[config.mk]
export PLATFORM = ihp-sg13g2
export DESIGN_NAME = lc3_mem_access
export DESIGN_NICKNAME = d
export VERILOG_FILES = /design/src/rtl/lc3_pkg.sv /design/src/rtl/lc3_mem_timeout.sv /design/src/rtl/lc3_mem_access.sv
export SDC_FILE = /design/constraint.sdc
export NUM_CORES = 1
export LEC_CHECK = 0
export ABC_AREA = 1
export BUFFER_PORTS_ARGS = -buffer_cell sg13g2_buf_2
export CAP_MARGIN = 20
export CORE_MARGIN = 20
export CORE_UTILIZATION = 57
export DETAILED_ROUTE_END_ITERATION = 6
export PLACE_DENSITY = 0.85
export SLEW_MARGIN = 20
export SYNTH_ARGS = -nofsm -noshare
export SYNTH_HDL_FRONTEND = slang
export SYNTH_SLANG_ARGS = --single-unit
[constraint.sdc]
create_clock -name clock -period 4.2 [get_ports clock]
set_clock_uncertainty 0.1 [all_clocks]
set_input_delay 1.26 -clock clock [delete_from_list [all_inputs] [get_ports clock]]
set_output_delay 1.26 -clock clock [all_outputs]
set_load 0.01 [all_outputs]
[src/rtl/lc3_pkg.sv]
// Shared LC-3 constants: controller state codes, access FSM encoding, word type.
// Latency: n/a (types and constants only).
// Backpressure: n/a.
package lc3_pkg;

    typedef logic [15:0] word_t;
    typedef logic [3:0]  ctrl_state_t;

    localparam ctrl_state_t S_UPDATE_PC = 4'd0;
    localparam ctrl_state_t S_FETCH     = 4'd1;
    localparam ctrl_state_t S_DECODE    = 4'd2;
    localparam ctrl_state_t S_ALU       = 4'd3;
    localparam ctrl_state_t S_BRANCH    = 4'd4;
    localparam ctrl_state_t S_CALC_ADDR = 4'd5;
    localparam ctrl_state_t S_IND_READ  = 4'd6;
    localparam ctrl_state_t S_MEM_READ  = 4'd7;
    localparam ctrl_state_t S_MEM_WRITE = 4'd8;
    localparam ctrl_state_t S_UPDATE_RF = 4'd9;
    localparam ctrl_state_t S_INVALID   = 4'd15;

    typedef enum logic [1:0] {
        IDLE = 2'd0,
        REQ  = 2'd1,
        DONE = 2'd2
    } acc_state_t;

    function automatic logic is_mem_state(input ctrl_state_t s);
        return (s == S_FETCH) || (s == S_IND_READ) ||
               (s == S_MEM_READ) || (s == S_MEM_WRITE);
    endfunction

endpackage

[src/rtl/lc3_mem_timeout.sv]
// Wait counter for a memory request; expired fires on the TIMEOUT-th unanswered cycle.
// Latency: combinational expired from the registered count.
// Backpressure: none; counts while start is high, zeroed by clear.
module lc3_mem_timeout #(
    parameter int TIMEOUT = 255
) (
    input  logic clock,
    input  logic reset,
    input  logic start,
    input  logic clear,
    output logic expired
);

    localparam int CW = $clog2(TIMEOUT + 1);

    logic [CW-1:0] cnt;

    always_ff @(posedge clock or posedge reset) begin
        if (reset) begin
            cnt <= '0;
        end else if (clear) begin
            cnt <= '0;
        end else if (start) begin
            cnt <= cnt + 1'b1;
        end
    end

    assign expired = start && (cnt == CW'(TIMEOUT - 1));

endmodule

[src/rtl/lc3_mem_access.sv]
// LC-3 memory-access unit: fetch / indirect / read / write with a ready handshake.
// Latency: requests out one cycle after state entry; complete one cycle after mem_ready.
// Backpressure: holds the request until mem_ready, aborts with sticky mem_err on timeout.
module lc3_mem_access
    import lc3_pkg::*;
#(
    parameter int TIMEOUT = 255
) (
    input  logic        clock,
    input  logic        reset,
    input  logic [3:0]  state,
    input  logic [15:0] pc,
    input  logic [15:0] ea,
    input  logic [15:0] store_data,
    input  logic [15:0] mem_dout,
    input  logic        mem_ready,
    output logic [15:0] mem_addr,
    output logic [15:0] mem_din,
    output logic        mem_rd,
    output logic        mem_wr,
    output logic        complete,
    output logic [15:0] ir,
    output logic [15:0] mdr,
    output logic        mem_err
);

    acc_state_t  fsm, fsm_nxt;
    ctrl_state_t op_q;
    word_t       addr_q, din_q, ind_addr, launch_addr;
    logic        ind_valid;
    logic        launch, waiting, expired;

    assign launch  = (fsm == IDLE) && is_mem_state(state);
    assign waiting = (fsm == REQ) && !mem_ready;

    always_comb begin
        launch_addr = ea;
        if (state == S_FETCH) begin
            launch_addr = pc;
        end else if ((state == S_MEM_READ || state == S_MEM_WRITE) && ind_valid) begin
            launch_addr = ind_addr;
        end
    end

    lc3_mem_timeout #(
        .TIMEOUT (TIMEOUT)
    ) u_timeout (
        .clock   (clock),
        .reset   (reset),
        .start   (waiting),
        .clear   (fsm != REQ),
        .expired (expired)
    );

    always_ff @(posedge clock or posedge reset) begin
        if (reset) begin
            fsm <= IDLE;
        end else begin
            fsm <= fsm_nxt;
        end
    end

    always_comb begin
        fsm_nxt = fsm;
        case (fsm)
            IDLE:    if (launch) fsm_nxt = REQ;
            REQ: begin
                if (mem_ready) begin
                    fsm_nxt = DONE;
                end else if (expired) begin
                    fsm_nxt = IDLE;
                end
            end
            DONE:    fsm_nxt = IDLE;
            default: fsm_nxt = IDLE;
        endcase
    end

    // Request outputs are only live in REQ so that IDLE/DONE and reset show a quiet bus.
    always_comb begin
        mem_addr = '0;
        mem_din  = '0;
        mem_rd   = 1'b0;
        mem_wr   = 1'b0;
        complete = 1'b0;
        case (fsm)
            REQ: begin
                mem_addr = addr_q;
                mem_rd   = (op_q != S_MEM_WRITE);
                mem_wr   = (op_q == S_MEM_WRITE);
                if (op_q == S_MEM_WRITE) mem_din = din_q;
            end
            DONE:    complete = 1'b1;
            default: ;
        endcase
    end

    always_ff @(posedge clock or posedge reset) begin
        if (reset) begin
            op_q      <= S_UPDATE_PC;
            addr_q    <= '0;
            din_q     <= '0;
            ir        <= '0;
            mdr       <= '0;
            ind_addr  <= '0;
            ind_valid <= 1'b0;
            mem_err   <= 1'b0;
        end else begin
            if (launch) begin
                op_q   <= state;
                addr_q <= launch_addr;
                din_q  <= store_data;
            end
            if (fsm == REQ && mem_ready) begin
                case (op_q)
                    S_FETCH:    ir <= mem_dout;
                    S_IND_READ: begin
                        ind_addr  <= mem_dout;
                        ind_valid <= 1'b1;
                    end
                    S_MEM_READ: mdr <= mem_dout;
                    default: ;
                endcase
            end
            if (expired) mem_err <= 1'b1;
            // A new instruction must never reuse the previous instruction's pointer.
            if (state == S_UPDATE_PC || (launch && state == S_FETCH)) begin
                ind_valid <= 1'b0;
            end
        end
    end

endmodule

==> metrics.yaml, run 1 <==
nFillCells: 609
drt-metal2-wl_um: 9519
numClockSinks: 96
min_path_cells: 2
num_antenna_cells: 0
worstPathRequired_ns: 2.84
period_share_pct: 67.49
p_leak_uw: 0.2932
htreeDepth: 4
dieArea_sq_um: 25530
synth-seq-area-share_pct: 57.51
grt_max_degree: 17
cts-buffers-inserted: 17
final_layout_size_suffix_gt1_share_pct: 23.86
setup_viol: 0
place_hpwl_um: 14290
cts_buffer_depth: 2
pwr-share-seq_pct: 64.8
irDropWorstVdd_uv: 5587
violations: "max-fanout violations"
rsz0062_at_grt: "no"
cts_tree: "done"
comb_power_share_pct: 17.2
utilization_pct: 73.19
die_x_um: 159.8
cts_resized: 0
r2r-start: "fsm[0]$_DFFE_PP0P_"
reg2reg_to: "ind_addr[3]$_DFFE_PP0P_"
synth_area_sq_um: 8178
wl_metal3_um: 7371
worstMarginPinSlew_ns: 0.2286
synth_warnings: 1
track_usage_pct: 9.109
fin_setup_tns_ns: 0
power.internal_uw: 2192
design.portCount: 139
synth-seq-cells: 96
hold_path_end: "ind_addr[9]$_DFFE_PP0P_"
syn_to_final_growth_pct: 21.30
fin_nets: 773
cts.clk_slew.worst_paths_ns: 0.04
antenna_found_initial: 0
grt_pass1_vias: 3990
run_status: "finished with violations"
gr-usage-metal4_pct: 0.08817
slew_headroom_pct: 90.88
drt_iter0_markers: 210
avgSynthCellArea_sq_um: 15.76
post-cts-setup-buffer-count: 0
io_buffers: 138
p_switching_uw: 567.0
p_per_area_nw_per_um2: 278.2
p_sw_share_pct: 20.55
drc: 0
place_congestion: 0.5498
maxClockFrequency_ghz: 0.3528
start_util_pct: 60.33
synth_nets: 590
cp-end-kind: "primary output"
dpl_cell_area_sq_um: 9527
overflow: 0
postRouteAntennaNets: 0
grt.busiest_layer: "Metal2"
hold_viol: 0
tap_cells: 0
min_path_type: "reg -> reg"
die_h_um: 159.8
drv_fanout: 1
r2r_cells: 12
dr.pass1.iters: 4
wl_metal4_um: 341
synth_cell_types: 26
metal3_usage_pct: 13.54
crit_arrival_ns: 1.47
metal2_usage_pct: 24.09
rows: 30
routed_wirelength_um: 17230
wl_per_cell_um: 24.62
cts-root-buf: "buf_4"
layout_min_cycle_time_ns: 2.834
coreArea_sq_um: 13550
final-max-slew-violation-count: 0
clock_latency_ns: 0.33
path_class: "reg -> out"
via_count: 3956
clockPowerShare_pct: 18.0
post_drt_via_cell_ratio: 5.651
syn_inst: 519
critPathLaunchType: "flip-flop"
cap_violations: 0
grt_pass1_wl_um: 26500
final_area_sq_um: 9919
r2r_slack_ns: 2.44
cp_max_fo: 8
ctsHoldBuffers: 0
min_from: "ind_addr[9]$_DFFE_PP0P_"
critical path, cell delays in order (launching register included):
cell      delay, ns
dfrbpq_1       0.19
nor2_1         0.11
nand3_1        0.14
nor2_1         0.11
inv_1          0.09
buf_1          0.13
buf_1          0.17
nor2_1         0.10
buf_2          0.11
cell usage in the layout (no fill, tap or decap), drive strengths merged, types with 4 or more instances in the layout:
| master | instances |
|---|---|
| nand3 | 35 |
| buf | 208 |
| dfrbpq | 96 |
| inv | 47 |
| nor3 | 4 |
| nor2 | 59 |
| a21oi | 7 |
| nor2b | 25 |
| mux2 | 6 |
| o21ai | 64 |
| nand2 | 137 |
synthesized netlist by cell type:
cell type	count	area, sq um
o21ai_1	64	580.6
dfrbpq_1	96	4703
a21oi_1	7	63.50
buf_2	9	81.65
nor2b_1	25	226.8
and3_1	1	12.70
nor3_1	3	27.22
inv_2	3	21.77
nand3_1	35	317.5
buf_8	1	23.59
inv_1	44	239.5
mux2_1	6	108.9
nand3b_1	2	25.40
nor2_1	55	399.2
nand2b_1	2	18.14
nand4_1	2	21.77
buf_1	9	65.32
nor3_2	1	16.33
buf_4	8	116.1
and2_1	2	18.14
nor2_2	4	43.55
a221oi_1	1	14.52
nand2_1	133	965.3
nand2_2	4	43.55
a21o_1	1	12.70
nor4_1	1	10.89
area by class of cell:
class	instances	area [sq um]	share of cell area, %
inverters	47	261.3	2.634
flip-flops and latches	96	4703	47.41
clock buffers	17	391.9	3.951
multi-input cells	349	2927	29.50
repair buffers	191	1637	16.50
power groups by stage:
stage,sequential (uW),clock [uW],combinational (uW)
floorplan,1790,0,259
global placement,1790,0,457
detailed placement,1800,0,477
CTS,1790,504,480
global route,1810,531,531
finish,1790,497,475
through the flow:
step / total power (uW) / setup WS [ns] / hold WS [ns] / instances
2_1_floorplan: 2050 / 0.9772 / 0.1682 / 519
3_3_place_gp: 2246 / 1.576 / 0.1769 / 683
3_5_place_dp: 2276 / 1.467 / 0.1822 / 683
4_1_cts: 2772 / 1.337 / 0.1939 / 700
5_1_grt: 2872 / 1.181 / 0.2027 / 700
6_report: 2759 / 1.366 / 0.1897 / 700
how the worst max path moves through the flow:
stage	to	from	slack, ns
floorplan	addr_q[0]$_DFFE_PP0P_	reset	0.98
global placement	addr_q[8]$_DFFE_PP0P_	state[2]	1.58
detailed placement	addr_q[9]$_DFFE_PP0P_	state[2]	1.47
CTS	mem_din[7]	op_q[2]$_DFFE_PP0P_	1.34
global route	mem_din[2]	op_q[2]$_DFFE_PP0P_	1.18
finish	mem_din[7]	op_q[2]$_DFFE_PP0P_	1.37
layer usage:
| metal | vias up | share of wire, % |
|---|---|---|
| Metal1 | 2084 | - |
| Metal5 | - | 0 |
| Metal3 | 81 | 43 |
| Metal4 | 0 | 2.0 |
| Metal2 | 1791 | 55 |
flip-flops by register name, indices dropped and copies added (netlist names):
register	count
addr_q	16
din_q	16
ind_addr	16
ir	16
mdr	16
u_timeout.cnt	8
op_q	4
fsm	2
ind_valid	1
mem_err	1
kinds of logic after synthesis:
family | count (synthesis) | synth area share [%]
flip-flops | 96 | 57.51
AO/OA/AOI/OAI | 73 | 8.209
multiplexers | 6 | 1.331
buffers and inverters | 74 | 6.701
AND/OR/NAND/NOR | 270 | 26.25
Power figures use the tool's default switching activity.
==> run 2, diff against run 1 <==
--- a/config.mk
+++ b/config.mk
@@ -5,13 +5,13 @@
 export SDC_FILE = /design/constraint.sdc
 export NUM_CORES = 1
 export LEC_CHECK = 0
-export ABC_AREA = 1
+export ABC_AREA = 0
 export BUFFER_PORTS_ARGS = -buffer_cell sg13g2_buf_2
 export CAP_MARGIN = 20
 export CORE_MARGIN = 20
-export CORE_UTILIZATION = 57
+export CORE_UTILIZATION = 54
 export DETAILED_ROUTE_END_ITERATION = 6
-export PLACE_DENSITY = 0.85
+export PLACE_DENSITY = 0.8
 export SLEW_MARGIN = 20
 export SYNTH_ARGS = -nofsm -noshare
 export SYNTH_HDL_FRONTEND = slang
==> constraint.sdc (replaced) <==
create_clock -name clock -period 3 [get_ports clock]
set_clock_uncertainty 0.1 [all_clocks]
set_input_delay 0.9 -clock clock [delete_from_list [all_inputs] [get_ports clock]]
set_output_delay 0.9 -clock clock [all_outputs]
set_load 0.01 [all_outputs]
==> run 2 against run 1 <==
The run still ends with max-fanout violations unresolved. First-iteration DRC count is 43% higher. Wire length is 2.8% higher. Utilization is 6.8 points lower. Setup slack worse by 0.72 ns. Critical endpoint is now mem_din[0]. Via count is 5.0% lower. Clock power is 41% higher. Worst hold slack worse by 0.0099 ns.
==> metrics.yaml, run 2 <==
run_status: "finished with violations"  # unchanged
violations: "max-fanout violations"  # unchanged
crit_arrival_ns: 1.35  # was 1.47 ns
synth_flop_cell: "dfrbpq_1"  # unchanged
crit_chain: "inv_1, nor4_1, and2_1, buf_1, and2_1, buf_2"  # was nor2_1, nand3_1, nor2_1, inv_1, buf_1, buf_1, nor2_1, buf_2
cts_buffer_depth: 2  # unchanged
slowest_stage: "nor4_1"  # was dfrbpq_1
via_count: 3759  # was 3956
io_buffers: 138  # unchanged
setup_viol: 0  # unchanged
start_util_pct: 56.92  # was 60.33%
clock_latency_ns: 0.33  # about the same
final_area_sq_um: 10130  # was 9919 sq um
post_drt_via_cell_ratio: 6.203  # was 5.651
worstPathRequired_ns: 2.00  # was 2.84 ns
drv_fanout: 1  # unchanged
cts_tree: "done"  # unchanged
synth_area_sq_um: 8691  # was 8178 sq um
power_uw: 3842  # was 2759 uW
irDropWorstVdd_uv: 9125  # was 5587 uV
layout_commonest_cell: "buf_2"  # unchanged
grt_pass1_wl_um: 27350  # was 26500 um
syn_to_final_growth_pct: 16.56  # was 21.30%
slowest_delay_ns: 0.22  # was 0.19 ns
final-max-slew-violation-count: 0  # unchanged
yosysTopAreaCell: "dfrbpq_1"  # unchanged
slew_headroom_pct: 84.72  # was 90.88%
drc: 0  # unchanged
min_path_type: "reg -> reg"  # unchanged
synth_cell_types: 31  # was 26
worstMarginPinSlew_ns: 0.3830  # was 0.2286 ns
final_layout_size_suffix_gt1_share_pct: 28.55  # was 23.86%
htreeDepth: 4  # unchanged
hold_ws_ns: 0.1798  # was 0.1897 ns
cp_max_fo: 8  # unchanged
cts_resized: 0  # unchanged
fin_nets: 679  # was 773
yosys-top-cells-count: "dfrbpq_1 (96), mux2_1 (57), o21ai_1 (53), nor2_1 (31)"  # was nand2_1 (133), dfrbpq_1 (96), o21ai_1 (64), nor2_1 (55), inv_1 (44)
post-cts-setup-buffer-count: 0  # unchanged
antenna_found_initial: 0  # unchanged
rows: 32  # was 30
ctsHoldBuffers: 0  # unchanged
dr.pass1.iters: 4  # unchanged
p_per_area_nw_per_um2: 379.3  # was 278.2 nW/um^2
synth-seq-cells: 96  # unchanged
overflow: 0  # unchanged
syn_inst: 433  # was 519
netlist.area_leader.share_pct: 54.12  # was 57.51%
fin_setup_tns_ns: 0  # unchanged
routed_wirelength_um: 17720  # was 17230 um
postRouteAntennaNets: 0  # unchanged
layout_min_cycle_time_ns: 2.355
coreArea_sq_um: 15270  # was 13550 sq um
place_hpwl_um: 14440  # was 14290 um
grt_pass1_vias: 4004  # was 3990
synth_nets: 504  # was 590
synth_warnings: 1  # unchanged
cpMostUsedCell: "and2_1"  # was nor2_1
track_usage_pct: 8.511  # was 9.109%
die_h_um: 166.9  # was 159.8 um
drt_iter0_markers: 301  # was 210
place_ws_ns: 0.6687  # was 1.467 ns
cp-end-kind: "primary output"  # unchanged
maxClockFrequency_ghz: 0.4247
tap_cells: 0  # unchanged
yosys-top-cells-area: "dfrbpq_1 (54%), mux2_1 (12%), o21ai_1 (5.5%)"  # was dfrbpq_1 (58%), nand2_1 (12%), o21ai_1 (7.1%)
synth-seq-area-share_pct: 54.12  # was 57.51%
synth_most_common_cell: "dfrbpq_1"  # was nand2_1
rsz0062_at_grt: "no"  # unchanged
timing.final.ws_setup_ns: 0.6454  # was 1.366 ns
most-common-layout-cells: "buf_2 (139), dfrbpq_1 (96), mux2_1 (57)"  # was buf_2 (138), nand2_1 (133), dfrbpq_1 (96)
hold_viol: 0  # unchanged
design.portCount: 139  # unchanged
period_share_pct: 78.49
dpl_cell_area_sq_um: 9738  # was 9527 sq um
path_class: "reg -> out"  # unchanged
cap_violations: 0  # unchanged
cts-root-buf: "buf_4"  # unchanged
grt_max_degree: 17  # unchanged
avgSynthCellArea_sq_um: 20.07  # was 15.76 sq um
cts.clk_slew.worst_paths_ns: 0.04  # about the same
die_x_um: 166.9  # was 159.8 um
dieArea_sq_um: 27840  # was 25530 sq um
cts-buffers-inserted: 17  # unchanged
p_leak_uw: 0.3898  # was 0.2932 uW
numClockSinks: 96  # unchanged
num_antenna_cells: 0  # unchanged
critPathLaunchType: "flip-flop"  # unchanged
place_congestion: 0.6040  # was 0.5498
wl_per_cell_um: 29.24  # was 24.62 um
nFillCells: 738  # was 609
==> run 2: cell types whose count changed after synthesis, moves of 15 or more <==
| cell | change |
|---|---|
| nor2b_1 | -22 |
| nand3_1 | -33 |
| and2_1 | +20 |
| nand2_1 | -122 |
| nor2_1 | -24 |
| inv_1 | -22 |
| a221oi_1 | +15 |
| mux2_1 | +51 |
| a22oi_1 | +17 |
==> run 2: worst paths after layout <==
path / from / end / slack (ns) / cells after the start
min reg2reg: addr_q[15]$_DFFE_PP0P_ / addr_q[15]$_DFFE_PP0P_ / 0.18 / 2
max: op_q[3]$_DFFE_PP0P_ / mem_din[0] / 0.65 / 6
max reg2reg: fsm[0]$_DFFE_PP0P_ / ind_addr[7]$_DFFE_PP0P_ / 1.40 / 5
min: addr_q[15]$_DFFE_PP0P_ / addr_q[15]$_DFFE_PP0P_ / 0.18 / 2
max in group asynchronous: reset / addr_q[1]$_DFFE_PP0P_ / 1.32 / 5
min in group asynchronous: reset / ir[10]$_DFFE_PP0P_ / 0.82 / 2
==> run 2: where the power goes <==
| part | internal, uW | total [uW] | switching (uW) |
|---|---|---|---|
| logic | 374 | 687 | 312 |
| clock network | 402 | 699 | 297 |
| registers | 2320 | 2460 | 138 |
==> run 2: layout make-up <==
type / count / area, sq um / share of cell area (%)
flip-flops and latches: 96 / 4703 / 46.43
multi-input cells: 280 / 3277 / 32.35
repair buffers: 191 / 1638 / 16.17
clock buffers: 17 / 391.9 / 3.869
inverters: 22 / 119.8 / 1.182
==> run 2: logic make-up after synthesis <==
logic type | after synthesis | synth area share [%]
AND/OR/NAND/NOR | 104 | 10.48
AO/OA/AOI/OAI | 103 | 12.14
flip-flops | 96 | 54.12
multiplexers | 65 | 13.74
buffers and inverters | 57 | 8.184
XOR/XNOR | 8 | 1.336
==> run 2: stage by stage <==
stage | instances | util (%)
2_1_floorplan | 433 | -
3_3_place_gp | 589 | 63.77
3_5_place_dp | 589 | 63.77
4_1_cts | 606 | 66.34
5_1_grt | 606 | 66.34
6_report | 606 | 66.34
==> run 2: per-layer routing <==
metal | routed length (um) | up-vias | GRT usage, %
Metal1 | - | 1955 | -
Metal2 | 8903 | 1694 | 20.59
Metal3 | 8213 | 110 | 13.86
Metal4 | 604 | 0 | 0.3870
Metal5 | 0 | - | 0
==> run 2: worst max-delay path: cells and delay by family (launching register included) <==
kind                   cells  cell delay (ns)
and+or+nand+nor            3             0.52
buffers and inverters      3             0.30
DFF                        1             0.20
==> run 3, diff against run 2 <==
==> constraint.sdc (replaced) <==
create_clock -name clock -period 2.2 [get_ports clock]
set_clock_uncertainty 0.1 [all_clocks]
set_input_delay 0.66 -clock clock [delete_from_list [all_inputs] [get_ports clock]]
set_output_delay 0.66 -clock clock [all_outputs]
set_load 0.01 [all_outputs]
==> run 3 against run 2 <==
The flow still finishes with violations (max-fanout violations). Critical path depth stayed put. Setup slack worse by 0.51 ns. Cell count is 0.99% higher. Sequential power is 36% higher. Clock power is 37% higher. Wire length is 0.25% higher. Combinational power is 37% higher. First-iteration DRC count is 24% lower. Worst hold slack better by 0.0071 ns. Global-route usage hardly changed. Sequential share of layout area is 0.25 points lower. Register-to-register slack worse by 0.72 ns. Highest routed layer is now Metal5.
==> metrics.yaml, run 3 (synthesized netlist as in run 2, its figures left out) <==
post_drt_via_cell_ratio: 6.346  # was 6.203
die_x_um: 166.9  # unchanged
cts_tree: "done"  # unchanged
final-max-slew-violation-count: 0  # unchanged
drt_iter0_markers: 230  # was 301
period_share_pct: 93.81
via_count: 3884  # was 3759
tap_cells: 0  # unchanged
cts-buffers-inserted: 17  # unchanged
worstPathBufferInverterCount: 3  # unchanged
run_status: "finished with violations"  # unchanged
maxClockFrequency_ghz: 0.4845
num_antenna_cells: 0  # unchanged
place_hpwl_um: 14470  # was 14440 um
final_layout_size_suffix_gt1_share_pct: 29.25  # was 28.55%
dieArea_sq_um: 27840  # unchanged
cp_max_fo: 6  # was 8
start_util_pct: 56.92  # unchanged
track_usage_pct: 8.536  # was 8.511%
slowest_delay_ns: 0.19  # was 0.22 ns
clock_latency_ns: 0.34  # was 0.33 ns
p_per_area_nw_per_um2: 514.9  # was 379.3 nW/um^2
fin_cells: 612  # was 606
coreArea_sq_um: 15270  # unchanged
drv_fanout: 1  # unchanged
design.portCount: 139  # unchanged
hold_viol: 0  # unchanged
seqCellArea_sq_um: 4703  # unchanged
utilization_pct: 66.69  # was 66.34%
io_buffers: 138  # unchanged
critPathLaunchType: "flip-flop"  # unchanged
post-cts-setup-buffer-count: 0  # unchanged
rows: 32  # unchanged
postRouteAntennaNets: 0  # unchanged
ctsHoldBuffers: 0  # unchanged
rsz0062_at_grt: "no"  # unchanged
crit_chain: "inv_1, nor4_1, and2_2, buf_1, and2_1, buf_2"  # was inv_1, nor4_1, and2_1, buf_1, and2_1, buf_2
place_congestion: 0.5962  # was 0.6040
worstPathRequired_ns: 1.44  # was 2.00 ns
nFillCells: 727  # was 738
fin_setup_tns_ns: 0  # unchanged
cp-end-kind: "primary output"  # unchanged
dr.pass1.iters: 5  # was 4
slew_headroom_pct: 85.98  # was 84.72%
htreeDepth: 4  # unchanged
routed_wirelength_um: 17770  # was 17720 um
multi_input_area_sq_um: 3279  # was 3277 sq um
path_class: "reg -> out"  # unchanged
syn_to_final_growth_pct: 17.18  # was 16.56%
most-common-layout-cells: "buf_2 (143), dfrbpq_1 (96), mux2_1 (57)"  # was buf_2 (139), dfrbpq_1 (96), mux2_1 (57)
cts.clk_slew.worst_paths_ns: 0.04  # about the same
grt_max_degree: 17  # unchanged
overflow: 0  # unchanged
die_h_um: 166.9  # unchanged
wl_per_cell_um: 29.03  # was 29.24 um
cts-root-buf: "buf_4"  # unchanged
worstMarginPinSlew_ns: 0.3516  # was 0.3830 ns
fin_nets: 685  # was 679
dp.cells: 595  # was 589
min_path_type: "reg -> reg"  # unchanged
cap_violations: 0  # unchanged
p_leak_uw: 0.3874  # was 0.3898 uW
irDropWorstVdd_uv: 5711  # was 9125 uV
grt_pass1_wl_um: 27140  # was 27350 um
layout_commonest_cell: "buf_2"  # unchanged
cts_buffer_depth: 2  # unchanged
cp_top_family: "simple AND/OR/NAND/NOR gates"  # unchanged
slowest_stage: "dfrbpq_1"  # was nor4_1
antenna_found_initial: 0  # unchanged
violations: "max-fanout violations"  # unchanged
numClockSinks: 96  # unchanged
setup_viol: 0  # unchanged
drc: 0  # unchanged
hold_ws_ns: 0.1870  # was 0.1798 ns
layout_min_cycle_time_ns: 2.064
crit_arrival_ns: 1.30  # was 1.35 ns
grt_pass1_vias: 3998  # was 4004
[run 3: cell types whose count changed in the layout (fill, tap and decap cells not counted)]
cell    previous run  this run
and2_1            22        21
and2_2             0         1
buf_1             52        54
buf_2            139       143
inv_1             22        21
inv_2              0         1
[run 3: tightest hold or removal path, stage by stage, from the launching register on]
cell	delay, ns
dfrbpq_1	0.18
nand2_1	0.04
o21ai_1	0.04
[run 3: per-layer routing]
| metal | global-route usage (%) | vias up | wire [um] | share of wire (%) |
|---|---|---|---|---|
| Metal4 | 0.1774 | 4 | 674 | 3.8 |
| Metal3 | 14.04 | 150 | 8244 | 46 |
| Metal1 | - | 1958 | - | - |
| Metal2 | 20.67 | 1772 | 8807 | 50 |
| Metal5 | 0 | - | 39 | 0.22 |
[run 3: timing repair]
| item | CTS | global route |
|---|---|---|
| resized for setup | 0 | 2 |
| setup endpoints to repair | 0 | 9 |
| endpoints found under the hold margin | 0 | 0 |
[run 3: report_power, final]
part | switching (uW) | internal, uW
clock | 406 | 548
combinational | 428 | 515
sequential | 184 | 3160
total | 1020 | 4220
[run 3: area by class of cell]
type                       count  share of cell area [%]
clock buffer                  17                   3.848
inverter                      22                   1.194
multi-input combinational    280                   32.19
sequential                    96                   46.18
timing repair buffer         197                   16.59
[run 3: path summary, 6_finish.rpt]
check | cells past startpoint | startpoint | endpoint | slack (ns)
setup / recovery | 6 | op_q[3]$_DFFE_PP0P_ | mem_din[3] | 0.14
hold / removal | 2 | addr_q[15]$_DFFE_PP0P_ | addr_q[15]$_DFFE_PP0P_ | 0.19
setup reg to reg | 4 | fsm[1]$_DFFE_PP0P_ | ir[10]$_DFFE_PP0P_ | 0.68
hold reg to reg | 2 | addr_q[15]$_DFFE_PP0P_ | addr_q[15]$_DFFE_PP0P_ | 0.19
max in group asynchronous | 4 | reset | din_q[3]$_DFFE_PP0P_ | 1.01
min in group asynchronous | 2 | reset | u_timeout.cnt[0]$_DFFE_PP0P_ | 0.51
[run 3: through the flow]
step / power, uW / setup slack [ns] / instance area [sq um]
after floorplan: 3931 / 0.3934 / 8693
after global placement: 4279 / 0.2957 / 9789
after detailed placement: 4322 / 0.1741 / 9789
after CTS: 5277 / 0.06668 / 10180
after global routing: 5460 / 0.02869 / 10180
final: 5243 / 0.1361 / 10180
